$ cat config.mk
export PLATFORM = ihp-sg13g2
export DESIGN_NAME = page_stream_shim
export DESIGN_NICKNAME = d
export VERILOG_FILES = /design/src/rtl/page_pkg.sv /design/src/rtl/page_skid_buf.sv /design/src/rtl/page_stream_shim.sv
export SDC_FILE = /design/constraint.sdc
export NUM_CORES = 1
export LEC_CHECK = 0
export ABC_AREA = 1
export ABC_CLOCK_PERIOD_IN_PS = 5900
export BUFFER_PORTS_ARGS = -buffer_cell sg13g2_buf_2
export CAP_MARGIN = 10
export CORE_MARGIN = 20
export CORE_UTILIZATION = 61
export CTS_CLUSTER_SIZE = 6
export DETAILED_ROUTE_END_ITERATION = 6
export GPL_TIMING_DRIVEN = 0
export HOLD_SLACK_MARGIN = 0.1
export PLACE_DENSITY_LB_ADDON = 0.2
export SYNTH_ARGS = -nofsm -noshare
export SYNTH_HDL_FRONTEND = slang
export SYNTH_HIERARCHICAL = 1
export SYNTH_SLANG_ARGS = --single-unit
$ cat constraint.sdc
create_clock -name clk -period 5.9 [get_ports clk]
set_clock_uncertainty 0.05 [all_clocks]
set_input_delay 0.295 -clock clk [delete_from_list [all_inputs] [get_ports clk]]
set_output_delay 0.295 -clock clk [all_outputs]
set_load 0.01 [all_outputs]
$ cat src/rtl/page_pkg.sv
// page_pkg: shared sequencer states and default widths for the page stream shim
package page_pkg;
  typedef enum logic [1:0] {HOLD, ARM, RUN} state_e;
  localparam int DEF_PAYLOAD_BITS = 32;
  localparam int DEF_CNT_BITS = 32;
endpackage

$ cat src/rtl/page_skid_buf.sv
// page_skid_buf: 2-entry registered FIFO skid buffer; accepts only while en_i is high
module page_skid_buf
  import page_pkg::*;
#(
  parameter int WIDTH = DEF_PAYLOAD_BITS
) (
  input  logic             clk,
  input  logic             rst,
  input  logic             en_i,
  input  logic [WIDTH-1:0] in_data_i,
  input  logic             in_valid_i,
  output logic             in_ready_o,
  output logic [WIDTH-1:0] out_data_o,
  output logic             out_valid_o,
  input  logic             out_ready_i
);
  logic [WIDTH-1:0] mem_q [2];
  logic wp_q, rp_q, push, pop;
  logic [1:0] cnt_q, cnt_d;
  assign in_ready_o  = en_i && cnt_q != 2'd2;
  assign out_valid_o = cnt_q != 2'd0;
  assign out_data_o  = mem_q[rp_q];
  assign push = in_valid_i && in_ready_o;
  assign pop  = out_valid_o && out_ready_i;
  always_comb cnt_d = cnt_q + {1'b0, push} - {1'b0, pop};
  always_ff @(posedge clk) begin
    if (rst) begin
      wp_q  <= 1'b0;
      rp_q  <= 1'b0;
      cnt_q <= 2'd0;
    end else begin
      cnt_q <= cnt_d;
      if (push) wp_q <= ~wp_q;
      if (pop) rp_q <= ~rp_q;
    end
    if (push) mem_q[wp_q] <= in_data_i;
  end
endmodule

$ cat src/rtl/page_stream_shim.sv
// page_stream_shim: leaf_interface <-> HLS kernel glue with skid buffers and reset/start sequencer
// Per-stream beat counters exist only when PAGE_SHIM_STATS_EN is defined.
module page_stream_shim
  import page_pkg::*;
#(
  parameter int PAYLOAD_BITS  = DEF_PAYLOAD_BITS,
  parameter int NUM_IN_PORTS  = 2,
  parameter int NUM_OUT_PORTS = 1,
  parameter int START_DELAY   = 4,
  parameter int CNT_BITS      = DEF_CNT_BITS
) (
  input  logic                                  clk,
  input  logic                                  reset,
  input  logic [NUM_IN_PORTS*PAYLOAD_BITS-1:0]  if_data_in,
  input  logic [NUM_IN_PORTS-1:0]               if_valid_in,
  output logic [NUM_IN_PORTS-1:0]               if_ready_out,
  output logic [NUM_IN_PORTS*PAYLOAD_BITS-1:0]  usr_data_out,
  output logic [NUM_IN_PORTS-1:0]               usr_valid_out,
  input  logic [NUM_IN_PORTS-1:0]               usr_ready_in,
  input  logic [NUM_OUT_PORTS*PAYLOAD_BITS-1:0] usr_data_in,
  input  logic [NUM_OUT_PORTS-1:0]              usr_valid_in,
  output logic [NUM_OUT_PORTS-1:0]              usr_ready_out,
  output logic [NUM_OUT_PORTS*PAYLOAD_BITS-1:0] if_data_out,
  output logic [NUM_OUT_PORTS-1:0]              if_valid_out,
  input  logic [NUM_OUT_PORTS-1:0]              if_ready_in,
  output logic                                  ap_rst_n,
  output logic                                  ap_start
`ifdef PAGE_SHIM_STATS_EN
  ,
  output logic [NUM_IN_PORTS*CNT_BITS-1:0]      stat_in_cnt,
  output logic [NUM_OUT_PORTS*CNT_BITS-1:0]     stat_out_cnt
`endif
);
  state_e state_q, state_d;
  logic [31:0] dly_q, dly_d;
  logic rst_n_q, rst_n_d, start_q, start_d;
  always_comb begin
    state_d = state_q == HOLD ? (dly_q == 32'd0 ? ARM : HOLD) : RUN;
    dly_d   = (state_q == HOLD && dly_q != 32'd0) ? dly_q - 32'd1 : dly_q;
    rst_n_d = state_q != HOLD;
    start_d = state_q == RUN;
  end
  // Control outputs are registered from the state, so they trail the FSM by one cycle
  always_ff @(posedge clk) begin
    if (reset) begin
      state_q <= HOLD;
      dly_q   <= 32'(START_DELAY);
      rst_n_q <= 1'b0;
      start_q <= 1'b0;
    end else begin
      state_q <= state_d;
      dly_q   <= dly_d;
      rst_n_q <= rst_n_d;
      start_q <= start_d;
    end
  end
  assign ap_rst_n = rst_n_q;
  assign ap_start = start_q;
  for (genvar i = 0; i < NUM_IN_PORTS; i++) begin : g_in
    page_skid_buf #(.WIDTH(PAYLOAD_BITS)) u_buf (
      .clk        (clk),
      .rst        (reset),
      .en_i       (start_q),
      .in_data_i  (if_data_in[i*PAYLOAD_BITS +: PAYLOAD_BITS]),
      .in_valid_i (if_valid_in[i]),
      .in_ready_o (if_ready_out[i]),
      .out_data_o (usr_data_out[i*PAYLOAD_BITS +: PAYLOAD_BITS]),
      .out_valid_o(usr_valid_out[i]),
      .out_ready_i(usr_ready_in[i])
    );
  end
  for (genvar o = 0; o < NUM_OUT_PORTS; o++) begin : g_out
    page_skid_buf #(.WIDTH(PAYLOAD_BITS)) u_buf (
      .clk        (clk),
      .rst        (reset),
      .en_i       (start_q),
      .in_data_i  (usr_data_in[o*PAYLOAD_BITS +: PAYLOAD_BITS]),
      .in_valid_i (usr_valid_in[o]),
      .in_ready_o (usr_ready_out[o]),
      .out_data_o (if_data_out[o*PAYLOAD_BITS +: PAYLOAD_BITS]),
      .out_valid_o(if_valid_out[o]),
      .out_ready_i(if_ready_in[o])
    );
  end
`ifdef PAGE_SHIM_STATS_EN
  for (genvar i = 0; i < NUM_IN_PORTS; i++) begin : g_in_cnt
    logic [CNT_BITS-1:0] cnt_q, cnt_d;
    always_comb cnt_d = (usr_valid_out[i] && usr_ready_in[i] && !(&cnt_q)) ? cnt_q + CNT_BITS'(1) : cnt_q;
    always_ff @(posedge clk) cnt_q <= reset ? '0 : cnt_d;
    assign stat_in_cnt[i*CNT_BITS +: CNT_BITS] = cnt_q;
  end
  for (genvar o = 0; o < NUM_OUT_PORTS; o++) begin : g_out_cnt
    logic [CNT_BITS-1:0] cnt_q, cnt_d;
    always_comb cnt_d = (if_valid_out[o] && if_ready_in[o] && !(&cnt_q)) ? cnt_q + CNT_BITS'(1) : cnt_q;
    always_ff @(posedge clk) cnt_q <= reset ? '0 : cnt_d;
    assign stat_out_cnt[o*CNT_BITS +: CNT_BITS] = cnt_q;
  end
`endif
endmodule

# Word level (Yosys, flattened, before mapping)
# Memories as Yosys holds them, arrays and structs flattened. A register that Yosys moved wholly into a read port is not among the register bits.
# Index checks and enable logic that the tools add are counted.
totals:
  register_bits: 48
  inputBits: 104
  n_memories: 3
  elab_cells: 67
  mem_bits_rw: 192
op_classes:
  bitwise: 7
  reduce_logical: 18
  mux: 14
  n_eq_ne: 4
  n_addsub: 7
memory_table:
  columns: ["memory", "words", "word_bits", "rd", "rd_clocked_by_memory_dff", "wr", "line", "source"]
  rows:
  - ["g_in[0].u_buf.mem_q", 2, 32, 1, 1, 1, "page_skid_buf.sv:17", "logic [WIDTH-1:0] mem_q [2];"]
  - ["g_in[1].u_buf.mem_q", 2, 32, 1, 1, 1, "page_skid_buf.sv:17", null]
  - ["g_out[0].u_buf.mem_q", 2, 32, 1, 1, 1, "page_skid_buf.sv:17", null]
op_table:
  columns: ["op", "count"]
  rows:
  - ["zero test 32 bit", 1]
  - ["nonzero test 32 bit", 1]
  - ["subtractor 32 x 1 -> 32 bit (second input constant)", 1]
  - ["2-to-1 mux 1 bit", 13]
  - ["logical AND 1 bit", 10]
  - ["nonzero test 2 bit", 4]
  - ["inverter 1 bit", 7]
  - ["adder 2 x 1 -> 2 bit", 3]
  - ["inequality test 2 bit (second input constant)", 3]
  - ["subtractor 2 x 1 -> 2 bit", 3]
  - ["== test 2 bit (second input constant)", 1]
  - ["zero test 2 bit", 1]
  - ["2-to-1 mux 2 bit", 1]
  - ["OR reduction 2 bit", 1]

# Depth between registers and ports, before layout
# Gate-level depths: netlist (run 1).
logic_depth:
  word_depth: 5
  depth_mapped: 14
  depth_no_buf: 14

# Modules after synthesis
# Netlist (run 1), hierarchy kept.
modules_own_cells:
  columns: ["mod", "n_inst", "cells_each", "area_each_um2"]
  rows:
  - ["page_skid_buf", 3, 377, 5925.8]
  - ["page_stream_shim", 1, 248, 3648.8]

# Worst setup path before layout (run 1)
# No wires, ideal clock.
synth_timing:
  kind: "register to register"
  start: "register dly_q[0]"
  end: "register dly_q[2]"
  period_less_slack_ns: 2.104
  setup_time_ns: 0.120
  required_time_ns: 5.730
  arrival_ns: 1.934
  slack_ns: 3.796
  stages_incl_launch_ff: 14
  path_buffers: 1
  cell_sequence: "dfrbpq_1 -> nor2_2 -> nand4_1 -> nor3_2 -> nand4_1 -> nor3_2 -> nand4_1 -> nor3_2 -> nand4_1 -> nand2_2 -> inv_4 -> buf_8 -> a21oi_2 -> nand2_1"
synth_via:
  elab_chain_cells: 2
  elab_cells_between_ends: 3
  cone_classes: "add/sub (1); reduce/logical (2)"
synth_rtl:
  columns: ["item", "line", "source"]
  rows:
  - ["from (decl)", "page_stream_shim.sv:35", "logic [31:0] dly_q, dly_d;"]
  - ["from (signal assigned)", "page_stream_shim.sv:47", "dly_q <= 32'(START_DELAY);"]
  - ["from (signal assigned)", "page_stream_shim.sv:52", "dly_q <= dly_d;"]
  - ["branches (longest 2 deep; another with subtractor 32 x 1 -> 32 bit)", null, null]
# Several ways; the timed one is not identified.
# A chain may end at the register's enable or synchronous reset.

# Worst setup path in the final report (run 1)
layout_timing:
  start: "register dly_q[0]"
  end: "register dly_q[19]"
# The elaborated chain is that of the path after synthesis.

==> metrics.csv, run 1 <==
metric;value;unit
outcome;complete, no violations;
first-pass GRT wire length;81800;µm
n_taps;0;
CTS tree;done;
CP max FO;8;
clock network power share;0.302;
P&R area growth vs syn;36.0;%
Clock Path Buffers;3;
crit path launch type;flip-flop;
routed vias/inst;5.72;
crit path launch;dly_q[0];
HPWL after DPL;33900;µm
setup TNS;0;ns
I/O pin cnt;208;
FP Rows;48;
root buf cell;buf_8;
Power Dens Cells;212;mW/mm²
max-fanout violation count;0;
max frequency;335;MHz
min-delay worst type;in -> reg;
H-tree depth;3;
post-route ant nets;0;
Total Routed Length;54400;µm
Worst-Margin Slew;0.385;ns
WL/cell;26.8;µm
fin util;0.858;
CP Capture Point;dly_q[19];
die area;0.0517;mm²
proportion of layout cells with a drive suffix above 1;0.172;
Worst R2R Start;dly_q[0];
Max Slew Vio Count;0;
Peak VDD IR;4310;µV
Internal Power;4.68;mW
fillcell total;1069;
Req. time, crit path;6.04;ns
routability cong.;0.552;
All-Layer GR Usage;0.135;
R2R setup slack;2.92;ns
Placed Cells;1897;
Metal3 WL;21500;µm
critical path capture point type;flip-flop;
power share of the combinational group;0.226;
hold_buf cts;68;
Synth warnings;6;
Gate Count Post-Synth;1379;
final setup vio count;0;
multi-input logic area;0.00698;mm²
final count of hold timing violations;0;
vias in the first global route;11402;
total setup buffers inserted after CTS;0;
WP data arrival;3.12;ns
initial antenna violation count;0;
relative slew slack;0.846;
Initial Util;0.631;
first-pass detailed-route iteration total;5;
Diodes inserted;0;
Iter 0 DRT Violations;909;
P_sw;1.49;mW
largest net degree at the start of global routing;9;
Resized cells post-CTS;0;
Vias;11593;
DR WL Metal4;4230;µm
Leak;573;nW
Seq/Total Area, Yosys;0.553;
library cells used by synthesis;28;
worst reg-to-reg path cell count;13;
Max Cap Viol;0;
FF+latch count, synth;242;
worst skew pair latency;0.31;ns
Final period util;0.506;
Inserted Clock Buffers;50;
RSZ-0062 raised after global routing;no;
Die H;227;µm
Reg area;0.0119;mm²
Yosys top cell by area;dfrbpq_1;
Netlist Area Pre-Place;0.0214;mm²
final std cells w/o fill;2027;
Sink Count;242;
synth top area cells;dfrbpq_1 (55%), nand2_1 (13%), o21ai_1 (13%), inv_1 (5.8%), buf_8 (5.0%);
total global routing overflow;0;
Residual DRC;0;
top cell type's share of synthesized area;0.553;
Metal2 WL;28600;µm
capture point of the worst reg-to-reg path;dly_q[19];
Die Width;227;µm
syn avg cell area;15.5;µm²
Net Sw Frac;0.242;
min cycle time layout;2.98;ns
Crit Path Class;reg -> reg;
Flop pwr share;0.473;
PortBufs;207;
core area;0.0340;mm²
Nets;2125;
CTS clock-pin slew for the worst setup and hold paths;0.02;ns
critical path, stage by stage, from the launching register on:
cell      delay [ns]
dfrbpq_1        0.20
nor2_2          0.09
nand4_1         0.28
nor3_2          0.22
nand4_1         0.30
nor3_2          0.20
nand4_1         0.34
nor3_2          0.22
nand4_1         0.23
nand2_2         0.19
buf_8           0.12
buf_1           0.22
o21ai_1         0.12
nor2_1          0.08
routing by layer:
metal | vias to the layer above | global-route usage | part of all wire
Metal2 | 5381 | 0.363 | 0.53
Metal4 | 2 | 0.00793 | 0.078
Metal3 | 653 | 0.190 | 0.40
Metal1 | 5557 | - | -
Metal5 | - | 0 | 0.000074
flip-flops by register name (all words and copies together), names as in the netlist, named ones only:
name               cells
g_in.u_buf/wp_q        2
g_in.u_buf/mem_q     128
g_in.u_buf/rp_q        2
ap_start               1
state_q                2
g_out.u_buf/mem_q     64
g_in.u_buf/cnt_q       4
g_out.u_buf/wp_q       1
g_out.u_buf/cnt_q      2
g_out.u_buf/rp_q       1
dly_q                 32
stage by stage:
step | hold WS, ns | setup slack, ns | area, µm² | total power, mW
6_report | 0.120 | 2.92 | 29100 | 6.17
5_1_grt | 0.102 | 2.64 | 29100 | 6.39
4_1_cts | 0.101 | 2.95 | 29100 | 6.09
3_5_place_dp | 0.191 | 3.04 | 25600 | 4.20
3_3_place_gp | 0.188 | 3.44 | 25000 | 4.12
2_1_floorplan | 0.185 | 3.80 | 23200 | 3.70
cell usage after synthesis, drive strengths merged:
cell type	number
a21oi	38
and2	1
buf	73
dfrbpq	242
inv	233
nand2	395
nand2b	14
nand3	8
nand4	5
nor2	27
nor2b	7
nor3	11
nor4	4
o21ai	299
or3	1
or4	1
tiehi	4
xnor2	13
xor2	3
cell families after synthesis:
group,after synthesis,synth area share
xor gates and xnor gates,16,0.0108
and+or+nand+nor,474,0.172
other,4,0.00135
AOI/OAI and AO/OA,337,0.143
DFF,242,0.553
buffers and inverters,306,0.119
cell usage in the layout (no fill, tap or decap), drive strengths merged:
| cell type | synthesis | final |
|---|---|---|
| nor3 | 11 | 11 |
| and2 | 1 | 1 |
| o21ai | 299 | 299 |
| nand4 | 5 | 5 |
| nor4 | 4 | 4 |
| dfrbpq | 242 | 242 |
| a21oi | 38 | 38 |
| nand2b | 14 | 14 |
| nor2b | 7 | 7 |
| xor2 | 3 | 3 |
| dlygate4sd3 | 0 | 72 |
| tiehi | 4 | 242 |
| nor2 | 27 | 27 |
| or3 | 1 | 1 |
| buf | 73 | 410 |
| xnor2 | 13 | 13 |
| nand2 | 395 | 395 |
| or4 | 1 | 1 |
| inv | 233 | 234 |
| nand3 | 8 | 8 |
power groups by stage:
stage | Clock, mW | Sequential (mW) | Combinational [mW]
2_1_floorplan | 0 | 2.89 | 0.809
3_3_place_gp | 0 | 2.90 | 1.22
3_5_place_dp | 0 | 2.92 | 1.29
4_1_cts | 1.85 | 2.91 | 1.34
5_1_grt | 1.92 | 2.94 | 1.53
6_report | 1.86 | 2.92 | 1.39
how the worst min path moves through the flow:
stage	startpoint	end	depth (start not counted)
6_report	if_data_in[23]	g_in[0].u_buf/mem_q[0][23]	3
5_1_grt	if_data_in[48]	g_in[1].u_buf/mem_q[0][16]	3
4_1_cts	if_data_in[29]	g_in[0].u_buf/mem_q[0][29]	3
3_5_place_dp	state_q[0]	ap_start	1
2_1_floorplan	state_q[0]	ap_start	1
3_3_place_gp	state_q[0]	ap_start	1
layout make-up:
| class | instances | share of cell area |
|---|---|---|
| multi-input cells | 827 | 0.240 |
| inverters | 233 | 0.0440 |
| flip-flops and latches | 242 | 0.407 |
| clock buffers | 57 | 0.0820 |
| tie cells | 242 | 0.0603 |
| plain buffers | 73 | 0.0438 |
| clock inverters | 1 | 0.000374 |
| repair buffers | 352 | 0.123 |
Power figures use the tool's default switching activity.
==> run 2: changes to the inputs <==
--- a/config.mk
+++ b/config.mk
@@ -6,11 +6,11 @@
 export NUM_CORES = 1
 export LEC_CHECK = 0
 export ABC_AREA = 1
-export ABC_CLOCK_PERIOD_IN_PS = 5900
+export ABC_CLOCK_PERIOD_IN_PS = 3000
 export BUFFER_PORTS_ARGS = -buffer_cell sg13g2_buf_2
 export CAP_MARGIN = 10
 export CORE_MARGIN = 20
-export CORE_UTILIZATION = 61
+export CORE_UTILIZATION = 57
 export CTS_CLUSTER_SIZE = 6
 export DETAILED_ROUTE_END_ITERATION = 6
 export GPL_TIMING_DRIVEN = 0
==> constraint.sdc (replaced) <==
create_clock -name clk -period 3 [get_ports clk]
set_clock_uncertainty 0.05 [all_clocks]
set_input_delay 0.15 -clock clk [delete_from_list [all_inputs] [get_ports clk]]
set_output_delay 0.15 -clock clk [all_outputs]
set_load 0.01 [all_outputs]
==> run 2 against run 1 <==
Critical path depth is 1 higher. Register-to-register slack worse by 2.6 ns. Sequential cell count unchanged. Critical path type unchanged. Critical endpoint unchanged. Largest power group unchanged. Highest routed layer unchanged.
==> metrics.csv, run 2 (same netlist as run 1, synthesis figures left out) <==
metric;value;unit;change
initial antenna violation count;0;;unchanged
RSZ-0062 raised after global routing;no;;unchanged
Final period util;0.887;;was 0.506
critical path capture point type;flip-flop;;unchanged
worst skew pair latency;0.31;ns;about the same
total power;12.1;mW;was 6.17 mW
Metal3 WL;20700;µm;was 21,500 µm
number of flip-flops in the largest register;128;;unchanged
hold path startpoint;state_q[0];;was if_data_in[23]
Diodes inserted;0;;unchanged
CP Cell Sequence;nor2_2, nand4_1, nor3_2, nand4_1, nor3_2, nand4_1, buf_2, nor3_2, nand4_1, nand2_2, buf_8, buf_1, o21ai_1, nor2_1;;was nor2_2, nand4_1, nor3_2, nand4_1, nor3_2, nand4_1, nor3_2, nand4_1, nand2_2, buf_8, buf_1, o21ai_1, nor2_1
Iter 0 DRT Violations;716;;was 909
Peak VDD IR;9050;µV;was 4310 µV
n_taps;0;;unchanged
CTS tree;done;;unchanged
Worst Slack Setup Final;0.338;ns;was 2.92 ns
worst hold slack;0.209;ns;was 0.120 ns
root buf cell;buf_8;;unchanged
DR WL Metal4;1930;µm;was 4230 µm
multi-input logic area;0.00698;mm²;unchanged
die area;0.0547;mm²;was 0.0517 mm²
Worst-Margin Slew;0.346;ns;was 0.385 ns
pre-CTS WS;0.174;ns;was 3.04 ns
Resized cells post-CTS;0;;unchanged
Sink Count;242;;unchanged
routability cong.;0.565;;was 0.552
post-route ant nets;0;;unchanged
fillcell total;1302;;was 1,069
proportion of layout cells with a drive suffix above 1;0.170;;was 0.172
H-tree depth;3;;unchanged
PortBufs;207;;unchanged
min-delay worst type;reg -> reg;;was in -> reg
final std cells w/o fill;2061;;was 2,027
first-pass detailed-route iteration total;4;;was 5
min cycle time layout;2.66;ns;was 2.98 ns
Max Cap Viol;0;;unchanged
Req. time, crit path;3.13;ns;was 6.04 ns
Nets;2159;;was 2,125
Worst R2R Start;dly_q[0];;unchanged
WL/cell;24.2;µm;was 26.8 µm
Post-DP Area;0.0256;mm²;unchanged
Total Routed Length;49900;µm;was 54,400 µm
Vias;11058;;was 11,593
crit path launch;dly_q[0];;unchanged
FP Rows;50;;was 48
Metal2 WL;27300;µm;was 28,600 µm
I/O pin cnt;208;;unchanged
P&R area growth vs syn;38.5;%;was 36.0%
core area;0.0366;mm²;was 0.0340 mm²
CP max FO;8;;unchanged
All-Layer GR Usage;0.118;;was 0.135
most common cell after layout, fill and taps aside;nand2_1;;unchanged
max frequency;376;MHz;was 335 MHz
Crit Path Class;reg -> reg;;unchanged
Clock Path Buffers;3;;unchanged
WP data arrival;2.79;ns;was 3.12 ns
vias in the first global route;11114;;was 11,402
Residual DRC;0;;unchanged
fin util;0.812;;was 0.858
CTS clock-pin slew for the worst setup and hold paths;0.02;ns;about the same
max-fanout violation count;0;;unchanged
Inserted Clock Buffers;50;;unchanged
Initial Util;0.586;;was 0.631
most frequent cells in the layout;nand2_1 (383), o21ai_1 (299), dfrbpq_1 (242), tiehi (242), inv_1 (228);;unchanged
Max Slew Vio Count;0;;unchanged
Reg area;0.0119;mm²;unchanged
first-pass GRT wire length;76600;µm;was 81,800 µm
Die H;234;µm;was 227 µm
design area;0.0297;mm²;was 0.0291 mm²
setup TNS;0;ns;unchanged
CP max stage cell;nand4_1;;unchanged
routed vias/inst;5.37;;was 5.72
relative slew slack;0.862;;was 0.846
max incr delay on CP;0.28;ns;was 0.34 ns
Power Dens Cells;406;mW/mm²;was 212 mW/mm²
Die Width;234;µm;was 227 µm
crit-path most repeated cell;nand4_1;;unchanged
Placed Cells;1897;;unchanged
Largest regs;g_in.u_buf/mem_q (128), g_out.u_buf/mem_q (64), dly_q (32);;unchanged
final count of hold timing violations;0;;unchanged
crit path launch type;flip-flop;;unchanged
largest net degree at the start of global routing;9;;unchanged
final setup vio count;0;;unchanged
HPWL after DPL;34100;µm;was 33,900 µm
largest register by flop count;g_in.u_buf/mem_q;;unchanged
Leak;699;nW;was 573 nW
total global routing overflow;0;;unchanged
outcome;complete, no violations;;unchanged
run 2: where the power goes:
| part | total [mW] | switching, mW | internal, mW |
|---|---|---|---|
| clock | 3.62 | 1.09 | 2.53 |
| sequential | 5.72 | 0.228 | 5.49 |
| combinational | 2.71 | 1.50 | 1.21 |
| total | 12.1 | 2.82 | 9.23 |
run 2: path summary, 6_finish.rpt:
check              endpoint  slack, ns  cells past startpoint
setup / recovery  dly_q[19]       0.34                     14
hold reg to reg    ap_start       0.21                      1
hold / removal     ap_start       0.21                      1
setup reg to reg  dly_q[19]       0.34                     14
run 2: worst max-delay path, delay by kind of cell, from the launching register on:
family / cells / cell delay [ns]
AOI/OAI and AO/OA: 1 / 0.11
buffers and inverters: 3 / 0.46
DFF: 1 / 0.20
and+or+nand+nor: 10 / 1.70
run 2: layout make-up:
cell class              instances  area share
flip-flops and latches        242       0.399
clock inverters                 1    0.000367
tie cells                     242      0.0592
repair buffers                386       0.139
inverters                     233      0.0432
plain buffers                  73      0.0430
clock buffers                  57      0.0805
multi-input cells             827       0.235
run 2: per-layer routing:
layer | part of all wire | GRT usage | vias to the layer above
Metal1 | - | - | 5611
Metal2 | 0.55 | 0.311 | 5115
Metal3 | 0.41 | 0.173 | 322
Metal4 | 0.039 | 0.00256 | 10
Metal5 | 0.00050 | 0 | -
run 2: timing repair:
item / in CTS / in global routing
hold buffers: 104 / 0
hold endpoints to repair: 206 / 0
endpoints found under the setup margin: 0 / 7
setup buffers: 0 / 2
==> run 3: changes to the inputs <==
--- a/config.mk
+++ b/config.mk
@@ -6,11 +6,11 @@
 export NUM_CORES = 1
 export LEC_CHECK = 0
 export ABC_AREA = 1
-export ABC_CLOCK_PERIOD_IN_PS = 3000
+export ABC_CLOCK_PERIOD_IN_PS = 3300
 export BUFFER_PORTS_ARGS = -buffer_cell sg13g2_buf_2
 export CAP_MARGIN = 10
 export CORE_MARGIN = 20
-export CORE_UTILIZATION = 57
+export CORE_UTILIZATION = 61
 export CTS_CLUSTER_SIZE = 6
 export DETAILED_ROUTE_END_ITERATION = 6
 export GPL_TIMING_DRIVEN = 0
==> constraint.sdc (replaced) <==
create_clock -name clk -period 3.3 [get_ports clk]
set_clock_uncertainty 0.05 [all_clocks]
set_input_delay 0.165 -clock clk [delete_from_list [all_inputs] [get_ports clk]]
set_output_delay 0.165 -clock clk [all_outputs]
set_load 0.01 [all_outputs]
==> run 3 against run 2 <==
Clock power fell by 8.0%. Die area shrank 5.5%. Non-clock buffer count down 4. Register-to-register slack worse by 0.02 ns. Maximum frequency decreased by 11%. Sequential power is 8.7% lower. Highest routed layer unchanged.
==> metrics.csv, run 3 (same netlist as run 1, synthesis figures left out) <==
metric;value;unit;change
outcome;complete, no violations;;unchanged
routability cong.;0.552;;was 0.565
most frequent cells in the layout;nand2_1 (383), o21ai_1 (299), dfrbpq_1 (242), tiehi (242), inv_1 (228);;unchanged
Final period util;0.905;;was 0.887
first-pass detailed-route iteration total;5;;was 4
CP max FO;8;;unchanged
worst reg-to-reg path cell count;13;;was 14
Metal2 WL;28800;µm;was 27,300 µm
most common cell after layout, fill and taps aside;nand2_1;;unchanged
die area;0.0517;mm²;was 0.0547 mm²
DR WL Metal4;4900;µm;was 1930 µm
Metal3 WL;22100;µm;was 20,700 µm
Reg area;0.0119;mm²;unchanged
multi-input logic area;0.00698;mm²;unchanged
CTS clock-pin slew for the worst setup and hold paths;0.02;ns;about the same
n_taps;0;;unchanged
Req. time, crit path;3.44;ns;was 3.13 ns
FP Rows;48;;was 50
Leak;569;nW;was 699 nW
Clock Path Buffers;3;;unchanged
min-delay worst type;in -> reg;;was reg -> reg
Inserted Clock Buffers;50;;unchanged
Total Routed Length;55800;µm;was 49,900 µm
Largest regs;g_in.u_buf/mem_q (128), g_out.u_buf/mem_q (64), dly_q (32);;unchanged
Initial Util;0.631;;was 0.586
max frequency;335;MHz;was 376 MHz
hold path cells;4;;was 1
crit path launch type;flip-flop;;unchanged
Residual DRC;0;;unchanged
R2R setup slack;0.31;ns;was 0.34 ns
Max Cap Viol;0;;unchanged
final setup vio count;0;;unchanged
HPWL after DPL;33900;µm;was 34,100 µm
fillcell total;966;;was 1,302
vias in the first global route;11751;;was 11,114
capture point of the worst reg-to-reg path;dly_q[19];;unchanged
Max Slew Vio Count;0;;unchanged
hold path startpoint;usr_ready_in[0];;was state_q[0]
total global routing overflow;0;;unchanged
crit-path most repeated cell;nand4_1;;unchanged
Power Dens Cells;373;mW/mm²;was 406 mW/mm²
Worst R2R Start;dly_q[0];;unchanged
H-tree depth;3;;unchanged
Vias;11800;;was 11,058
Diodes inserted;0;;unchanged
number of flip-flops in the largest register;128;;unchanged
fin util;0.872;;was 0.812
critical path capture point type;flip-flop;;unchanged
CTS tree;done;;unchanged
Nets;2155;;was 2,159
CP bufs+invs;2;;was 3
max-fanout violation count;0;;unchanged
worst skew pair latency;0.32;ns;was 0.31 ns
WP data arrival;3.13;ns;was 2.79 ns
first-pass GRT wire length;84600;µm;was 76,600 µm
pre-CTS WS;0.438;ns;was 0.174 ns
CP max stage cell;nand4_1;;unchanged
Iter 0 DRT Violations;1025;;was 716
Die H;227;µm;was 234 µm
max incr delay on CP;0.34;ns;was 0.28 ns
hold_buf cts;102;;was 104
Sink Count;242;;unchanged
largest register by flop count;g_in.u_buf/mem_q;;unchanged
P&R area growth vs syn;38.3;%;was 38.5%
core area;0.0340;mm²;was 0.0366 mm²
initial antenna violation count;0;;unchanged
Worst-Margin Slew;0.390;ns;was 0.346 ns
Worst Slack Setup Final;0.314;ns;was 0.338 ns
delay-heaviest family, CP;simple AND/OR/NAND/NOR gates;;unchanged
Resized cells post-CTS;0;;unchanged
All-Layer GR Usage;0.140;;was 0.118
proportion of layout cells with a drive suffix above 1;0.170;;about the same
Crit Path Class;reg -> reg;;unchanged
Placed Cells;1897;;unchanged
root buf cell;buf_8;;unchanged
PortBufs;207;;unchanged
final count of hold timing violations;0;;unchanged
RSZ-0062 raised after global routing;no;;unchanged
final std cells w/o fill;2057;;was 2,061
Peak VDD IR;6820;µV;was 9050 µV
Die Width;227;µm;was 234 µm
I/O pin cnt;208;;unchanged
CP Cell Sequence;nor2_2, nand4_1, nor3_2, nand4_1, nor3_2, nand4_1, nor3_2, nand4_1, nand2_2, buf_8, buf_1, o21ai_1, nor2_1;;was nor2_2, nand4_1, nor3_2, nand4_1, nor3_2, nand4_1, buf_2, nor3_2, nand4_1, nand2_2, buf_8, buf_1, o21ai_1, nor2_1
setup TNS;0;ns;unchanged
post-route ant nets;0;;unchanged
WL/cell;27.1;µm;was 24.2 µm
total setup buffers inserted after CTS;0;;unchanged
relative slew slack;0.844;;was 0.862
Post-DP Area;0.0256;mm²;unchanged
largest net degree at the start of global routing;9;;unchanged
routed vias/inst;5.74;;was 5.37
design area;0.0296;mm²;was 0.0297 mm²
min cycle time layout;2.99;ns;was 2.66 ns
## run 3: cell count changes in the layout (fill, tap and decap cells not counted)
cell,delta
dlygate4sd3_1,-2
buf_1,-1
buf_2,-1
## run 3: worst register-to-register path, stage delays in order (launching register included)
cell and delay, ns:
dfrbpq_1 0.21, nor2_2 0.09, nand4_1 0.28, nor3_2 0.22, nand4_1 0.30, nor3_2 0.20, nand4_1 0.34, nor3_2 0.22
nand4_1 0.23, nand2_2 0.19, buf_8 0.12, buf_1 0.22, o21ai_1 0.12, nor2_1 0.08
## run 3: routing by layer
| layer | share of wire | global-route usage | up-vias |
|---|---|---|---|
| Metal1 | - | - | 5615 |
| Metal2 | 0.52 | 0.374 | 5458 |
| Metal4 | 0.088 | 0.0144 | 2 |
| Metal3 | 0.40 | 0.194 | 725 |
| Metal5 | 0.000072 | 0 | - |
## run 3: cell type report
class	instances	share of cell area
Clock buffer	57	0.0807
Buffer	73	0.0431
Multi-Input combinational cell	827	0.236
Inverter	233	0.0432
Timing Repair Buffer	382	0.137
Clock inverter	1	0.000367
Sequential cell	242	0.400
Tie cell	242	0.0593
## run 3: stage by stage
stage | hold WS [ns] | total power [mW]
2_1_floorplan | 0.171 | 6.61
3_3_place_gp | 0.188 | 7.37
3_5_place_dp | 0.191 | 7.52
4_1_cts | 0.104 | 10.9
5_1_grt | 0.128 | 11.5
6_report | 0.135 | 11.1
## run 3: report_power, final
part | switching, mW | internal, mW | total [mW]
sequential | 0.231 | 4.99 | 5.22
clock | 1.03 | 2.30 | 3.33
combinational | 1.42 | 1.10 | 2.52
## run 3: worst max path at each step
stage	from	end	slack [ns]	cells past startpoint
6_report	dly_q[0]	dly_q[19]	0.31	13
5_1_grt	dly_q[0]	dly_q[19]	0.04	13
3_3_place_gp	dly_q[0]	dly_q[5]	0.84	12
3_5_place_dp	dly_q[0]	dly_q[16]	0.44	13
4_1_cts	dly_q[0]	dly_q[19]	0.35	13
2_1_floorplan	dly_q[0]	dly_q[2]	1.20	13
